===== config.mk =====
export PLATFORM = ihp-sg13g2
export DESIGN_NAME = packet_space_releaser
export DESIGN_NICKNAME = d
export VERILOG_FILES = /design/src/rtl/packet_space_releaser.sv
export SDC_FILE = /design/constraint.sdc
export NUM_CORES = 1
export LEC_CHECK = 0
export BUFFER_PORTS_ARGS = -buffer_cell sg13g2_buf_4
export CORE_UTILIZATION = 29
export DETAILED_ROUTE_END_ITERATION = 10
export PLACE_DENSITY_LB_ADDON = 0.2
export SYNTH_ARGS = -nofsm -noshare
export SYNTH_HDL_FRONTEND = slang
export SYNTH_SLANG_ARGS = --single-unit

===== constraint.sdc =====
create_clock -name clk -period 8.6 [get_ports clk]
set_clock_uncertainty 0.1 [all_clocks]
set_input_delay 0.43 -clock clk [delete_from_list [all_inputs] [get_ports clk]]
set_output_delay 0.43 -clock clk [all_outputs]
set_load 0.05 [all_outputs]

===== src/rtl/packet_space_releaser.sv =====
// ---------------------------------------------------------------------------
// packet_space_releaser
//
// Read-side companion of the packet planner. Completed packet lengths arrive
// as MVB words in planner order. Each length is rounded up to the planner
// alignment and the freed bytes are accumulated. They are handed back to the
// planner in batches by advancing the space read pointer.
//
// Ports
//   clk             clock
//   rst_n           asynchronous reset, active low
//   rx_len_i        ITEMS packed lengths, item 0 in the LSBs
//   rx_vld_i        per-item valid
//   rx_src_rdy_i    word valid
//   rx_dst_rdy_o    ready; low in reset, high afterwards (no backpressure)
//   flush_i         force release of a non-empty accumulator
//   space_wr_ptr_i  planner write pointer, bounds what may be released
//   space_rd_ptr_o  released read pointer
//   rd_ptr_vld_o    one-cycle pulse when space_rd_ptr_o takes a new value
//   err_o           sticky: a release asked for more bytes than were in use
//
// Pipeline: word accepted in cycle N -> aligned lengths in N+1 -> accumulator
// in N+2 -> earliest pointer change visible in N+3.
// ---------------------------------------------------------------------------
module packet_space_releaser #(
    parameter int ITEMS      = 4,
    parameter int LEN_WIDTH  = 15,
    parameter int SPACE_SIZE = 65536,
    parameter int ALIGN      = 8,
    parameter int THRESHOLD  = 512,
    parameter int TIMEOUT    = 16
) (
    input  logic                            clk,
    input  logic                            rst_n,
    input  logic [ITEMS*LEN_WIDTH-1:0]      rx_len_i,
    input  logic [ITEMS-1:0]                rx_vld_i,
    input  logic                            rx_src_rdy_i,
    output logic                            rx_dst_rdy_o,
    input  logic                            flush_i,
    input  logic [$clog2(SPACE_SIZE)-1:0]   space_wr_ptr_i,
    output logic [$clog2(SPACE_SIZE)-1:0]   space_rd_ptr_o,
    output logic                            rd_ptr_vld_o,
    output logic                            err_o
);

    localparam int PTR_WIDTH = $clog2(SPACE_SIZE);
    localparam int ACC_W     = PTR_WIDTH + 1;
    localparam int AL_W      = LEN_WIDTH + 1;
    localparam int SUM_W     = AL_W + $clog2(ITEMS);
    localparam int WIDE_W    = ((ACC_W > SUM_W) ? ACC_W : SUM_W) + 1;
    localparam int TMR_W     = $clog2(TIMEOUT) + 1;

    localparam logic [AL_W-1:0]  ALIGN_M1 = AL_W'(ALIGN - 1);
    localparam logic [ACC_W-1:0] THRESH   = ACC_W'(THRESHOLD);
    localparam logic [TMR_W-1:0] TMR_LAST = TMR_W'(TIMEOUT - 1);

    typedef enum logic {
        IDLE,
        ACCUM
    } state_t;

    logic                  rdy_q;
    logic [AL_W-1:0]       aligned_d [ITEMS];
    logic [AL_W-1:0]       aligned_q [ITEMS];
    logic [ACC_W-1:0]      acc_d, acc_q;
    logic [TMR_W-1:0]      timer_d, timer_q;
    state_t                state_d, state_q;
    logic [PTR_WIDTH-1:0]  rd_ptr_d, rd_ptr_q;
    logic                  vld_d, vld_q;
    logic                  err_d, err_q;

    logic                  xfer;
    logic [WIDE_W-1:0]     word_sum;
    logic [WIDE_W-1:0]     acc_sum;
    logic [PTR_WIDTH-1:0]  used;
    logic [PTR_WIDTH-1:0]  rel;
    logic                  commit;
    logic                  over;

    assign xfer           = rx_src_rdy_i & rdy_q;
    assign rx_dst_rdy_o   = rdy_q;
    assign space_rd_ptr_o = rd_ptr_q;
    assign rd_ptr_vld_o   = vld_q;
    assign err_o          = err_q;

    // Stage 1: round every valid length up to the alignment; invalid items
    // and idle cycles contribute nothing.
    always_comb begin
        for (int i = 0; i < ITEMS; i++) begin
            aligned_d[i] = '0;
            if (xfer && rx_vld_i[i]) begin
                aligned_d[i] = ({1'b0, rx_len_i[i*LEN_WIDTH +: LEN_WIDTH]} + ALIGN_M1) & ~ALIGN_M1;
            end
        end
    end

    // Stage 2 input: total freed bytes of the word held in stage 1.
    always_comb begin
        word_sum = '0;
        for (int i = 0; i < ITEMS; i++) begin
            word_sum = word_sum + WIDE_W'(aligned_q[i]);
        end
    end

    // Release decision and pointer arithmetic. The accumulator restarts from
    // the incoming word on a commit cycle so those bytes are kept. Only the
    // bytes actually in use between read and write pointer are released; an
    // excess request flags the sticky error.
    always_comb begin
        commit   = (acc_q != '0) &&
                   ((acc_q >= THRESH) ||
                    ((state_q == ACCUM) && (timer_q == TMR_LAST)) ||
                    flush_i);
        used     = space_wr_ptr_i - rd_ptr_q;
        over     = acc_q > {1'b0, used};
        rel      = over ? used : acc_q[PTR_WIDTH-1:0];
        acc_sum  = (commit ? '0 : WIDE_W'(acc_q)) + word_sum;
        acc_d    = acc_sum[ACC_W-1:0];

        rd_ptr_d = rd_ptr_q;
        vld_d    = 1'b0;
        err_d    = err_q;
        if (commit) begin
            rd_ptr_d = rd_ptr_q + rel;
            vld_d    = (rel != '0);
            if (over) begin
                err_d = 1'b1;
            end
        end
    end

    // FSM next state: ACCUM whenever bytes are pending. The timer counts the
    // age of the current batch and restarts after every commit.
    always_comb begin
        state_d = (acc_d != '0) ? ACCUM : IDLE;
        timer_d = '0;
        if ((state_q == ACCUM) && (state_d == ACCUM) && !commit) begin
            timer_d = timer_q + 1'b1;
        end
    end

    // Pipeline, accumulator, FSM and output registers.
    always_ff @(posedge clk or negedge rst_n) begin
        if (!rst_n) begin
            rdy_q    <= 1'b0;
            acc_q    <= '0;
            timer_q  <= '0;
            state_q  <= IDLE;
            rd_ptr_q <= '0;
            vld_q    <= 1'b0;
            err_q    <= 1'b0;
            for (int i = 0; i < ITEMS; i++) begin
                aligned_q[i] <= '0;
            end
        end else begin
            rdy_q    <= 1'b1;
            acc_q    <= acc_d;
            timer_q  <= timer_d;
            state_q  <= state_d;
            rd_ptr_q <= rd_ptr_d;
            vld_q    <= vld_d;
            err_q    <= err_d;
            for (int i = 0; i < ITEMS; i++) begin
                aligned_q[i] <= aligned_d[i];
            end
        end
    end

    // The accumulator must never exceed its width; this guards the
    // parameter relation between threshold, lengths and space size on the
    // traffic actually seen.
    always_ff @(posedge clk) begin
        if (rst_n) begin
            assert (acc_sum[WIDE_W-1:ACC_W] == '0);
        end
    end

endmodule

==> key figures <==
Final layout
  • Antenna diodes: 0
  • Final nets: 1377
  • Reg area: roughly 0.0046 mm²
  • Fill cells: roughly 3.6k
  • Multi-input logic area: just over 0.01 mm²
  • P&R area growth vs syn: 11.0%
  • Share of cells above drive strength 1: 10.2%

Clock network
  • # H-tree levels: 4
  • Worst-path clk slew: 0.03 ns
  • Later-pin clock latency in the skew report: ~0.3 ns
  • # clock sinks: 94
  • Cts repair resizes: 0
  • CTS tree: done
  • Root Driver: buf_8
  • Longest Clk Path Bufs: 2
  • Postcts setup bufs: 0
  • Post-CTS Hold Buffers: 0
  • CTS buffer count: 17

Die
  • IO Count: 103
  • Die Ht: around 270 µm
  • Full die area: between 0.07 and 0.08 mm²
  • Starting density of the core: ~29%
  • Tap cells: 0
  • Core area: approximately 0.054 mm²
  • # rows: 61
  • Die width: roughly 270 µm

Routing
  • Metal2 WL: 16.7 mm
  • Starting DRC count in detailed routing: ~320
  • Remaining DRCs: 0
  • DR vias: about 8k
  • Post-DR wirelength/cell: 25.5 µm
  • Routed wl Metal4: around 540 µm
  • Routed wl Metal3: 15.7 mm
  • DRT Wirelength: 32.9 mm
  • Routed Antenna Nets: 0
  • Via-per-instance ratio: 6.26
  • Drt pass-1 iters: 4

Critical path
  • WP data arrival: between 4 and 5 ns
  • Crit start category: flip-flop
  • WP buf/inv: 1
  • Crit path max-delay family: compound AO/OA/AOI/OAI gates
  • CP Depth: 21
  • Reg2reg path depth: 21
  • Critical Setup Path Class: flip-flop to flip-flop
  • WP data required: between 8 and 9 ns
  • Cells along the critical path: nand2b_2 -> a221oi_1 -> o21ai_1 -> and3_2 -> a221oi_1 -> a221oi_1 -> nor4_2 -> nand4_1 -> o21ai_1 -> a221oi_1 -> or3_1 -> buf_1 -> mux2_1 -> nand2_1 -> nand4_1 -> and4_2 -> a221oi_1 -> or4_1 -> and4_1 -> mux2_1 -> nand2b_1
  • Most used cell, CP: a221oi_1
  • Setup crit end kind: flip-flop
  • Slowest stage cell, crit path: a221oi_1
  • Crit-path max cell delay: 0.43 ns
  • Crit-path max FO: 8

Placed design
  • Detailed placement HPWL: 27.6 mm
  • Port bufs: ~100
  • Gpl congestion: between 0.5 and 0.6
  • DP Worst Slack: ~3.8 ns

Global routing
  • GRT Overall Usage: 6.01%
  • Maximum number of pins on one net before global-route repair: 17
  • Overflow after GRT: 0
  • Vias in the first global route: 8283
  • Antenna violations before repair: 0
  • First-pass GRT wire length: just over 50 mm

Status
  • Outcome: finished with violations
  • Failing checks: max-fanout violations

Min path
  • WHS Path Cells: 3
  • Path type of the worst min-delay path: primary input to flip-flop

Timing
  • Fin. Hold Viols: 0
  • Final setup fails: 0
  • Crit share post-route: 53.7%
  • Relative slew slack: between 80% and 90%
  • Setup TNS: 0 ns
  • Fmax: 217 MHz
  • Hold Slack: approximately 0.21 ns
  • RSZ-0062 raised after global routing: no
  • Worst-Margin Slew: about 0.47 ns
  • Max-fanout violation count: 1
  • Final Slew Violations: 0
  • Final worst setup slack: ~4 ns
  • Crit path time final: 4.62 ns

Yosys
  • YS warnings: 1
  • Post-synthesis register bit count: 94
  • Synthesized Nets: roughly 1.3k
  • Synth unique cells: 38
  • Most used DFF post-synth: dfrbpq_1
  • Post-synthesis sequential area ratio: 29.1%
  • Post-Synthesis Cells: around 1.2k
  • Syn Std Cell Area: about 0.016 mm²
  • Synthesized area per cell: between 10 and 15 µm²

Flow run
  • Maxcap violations: 0

Power
  • Post-layout power: approximately 2.3 mW
  • Static leakage: 2340 nW
  • Pwr dens: between 100 and 150 mW/mm²
  • Maximum vdd ir drop: between 1500 and 2000 µV
## cells in the final DEF, fill, tap and decap left out, types with 28 or more instances in the layout
cell type,n
a221oi_1,38
inv_1,66
a21oi_1,51
xnor2_1,131
buf_1,39
nor2_1,160
nor2b_1,28
and2_1,32
nor3_1,31
nand2_1,111
xor2_1,40
o21ai_1,86
nand3_1,51
nand2b_1,41
a21o_1,35
dfrbpq_1,94
buf_4,102
## final cells by class
class	instances	share of cell area, %
Tie cell	1	0.0413
Timing Repair Buffer	141	10.0
Multi-Input combinational cell	974	57.4
Clock buffer	17	4.26
Inverter	64	1.98
Clock inverter	2	0.0619
Sequential cell	94	26.2
## metal layers
layer | vias up | GRT usage, % | part of all wire (%)
Metal4 | 3 | 0.0595 | 1.6
Metal1 | 4337 | - | -
Metal2 | 3650 | 14.0 | 51
Metal5 | - | 0 | 0.082
Metal3 | 100 | 10.4 | 48
## cells in the mapped netlist, types with 8 or more instances
cell type / n / area, µm²
nor2_1: 160 / 1160
a21o_1: 35 / 445
or2_1: 17 / 154
a221oi_1: 38 / 552
o21ai_1: 86 / 780
buf_2: 17 / 154
or3_1: 8 / 102
mux2_1: 13 / 236
dfrbpq_1: 94 / 4600
nor4_1: 13 / 142
xnor2_1: 131 / 1900
xor2_1: 40 / 581
a22oi_1: 18 / 195
nor2b_1: 28 / 254
nand3b_1: 8 / 102
and2_1: 32 / 290
nand3_1: 51 / 463
buf_1: 48 / 348
buf_4: 9 / 131
or4_1: 13 / 189
nor3_1: 31 / 281
nand4_1: 24 / 261
nand2_1: 111 / 806
a21oi_1: 51 / 463
nand2b_1: 41 / 372
inv_1: 64 / 348
## metrics by stage
stage	std cells	utilization (%)	instance area, µm²
after floorplan	1213	-	15800
after global placement	1274	31.3	16800
after detailed placement	1274	31.3	16800
after CTS	1293	32.7	17600
after global routing	1293	32.7	17600
final	1293	32.7	17600
## state kept, by name, summed over array words and instances (netlist names)
register	flops
state_q	1
timer_q	5
space_rd_ptr_o	16
rx_dst_rdy_o	1
rd_ptr_vld_o	1
aligned_q	52
acc_q	17
err_o	1
## worst min-delay path, stage by stage
cell	delay, ns
buf_4	0.06
inv_1	0.05
nor3_1	0.04
## power breakdown
group          internal (mW)  total [mW]  switching [mW]
Combinational          0.473        1.15           0.672
Clock                  0.279       0.410           0.129
Sequential             0.685       0.744          0.0591
## path summary, 6_finish.rpt
| path | endpoint | slack, ns | startpoint |
|---|---|---|---|
| max | space_rd_ptr_o[15] | 3.98 | space_rd_ptr_o[0] |
| min | aligned_q[31] | 0.21 | rx_len_i[44] |
| max reg2reg | space_rd_ptr_o[15] | 3.98 | space_rd_ptr_o[0] |
| min reg2reg | err_o | 0.22 | err_o |
| max in group asynchronous | acc_q[2] | 7.21 | rst_n |
| min in group asynchronous | aligned_q[31] | 0.24 | rst_n |
## logic make-up (layout without fill, tap and decap cells)
| group | count (synthesis) | after routing | share of synthesized area (%) |
|---|---|---|---|
| AO/OA/AOI/OAI | 228 | 228 | 15.4 |
| other | 1 | 1 | 0.0458 |
| flip-flops | 94 | 94 | 29.1 |
| XOR/XNOR | 171 | 171 | 15.7 |
| buffers and inverters | 144 | 224 | 7.09 |
| AND/OR/NAND/NOR | 561 | 561 | 31.1 |
| multiplexers | 14 | 14 | 1.62 |
(Power assumes the default switching activity.)
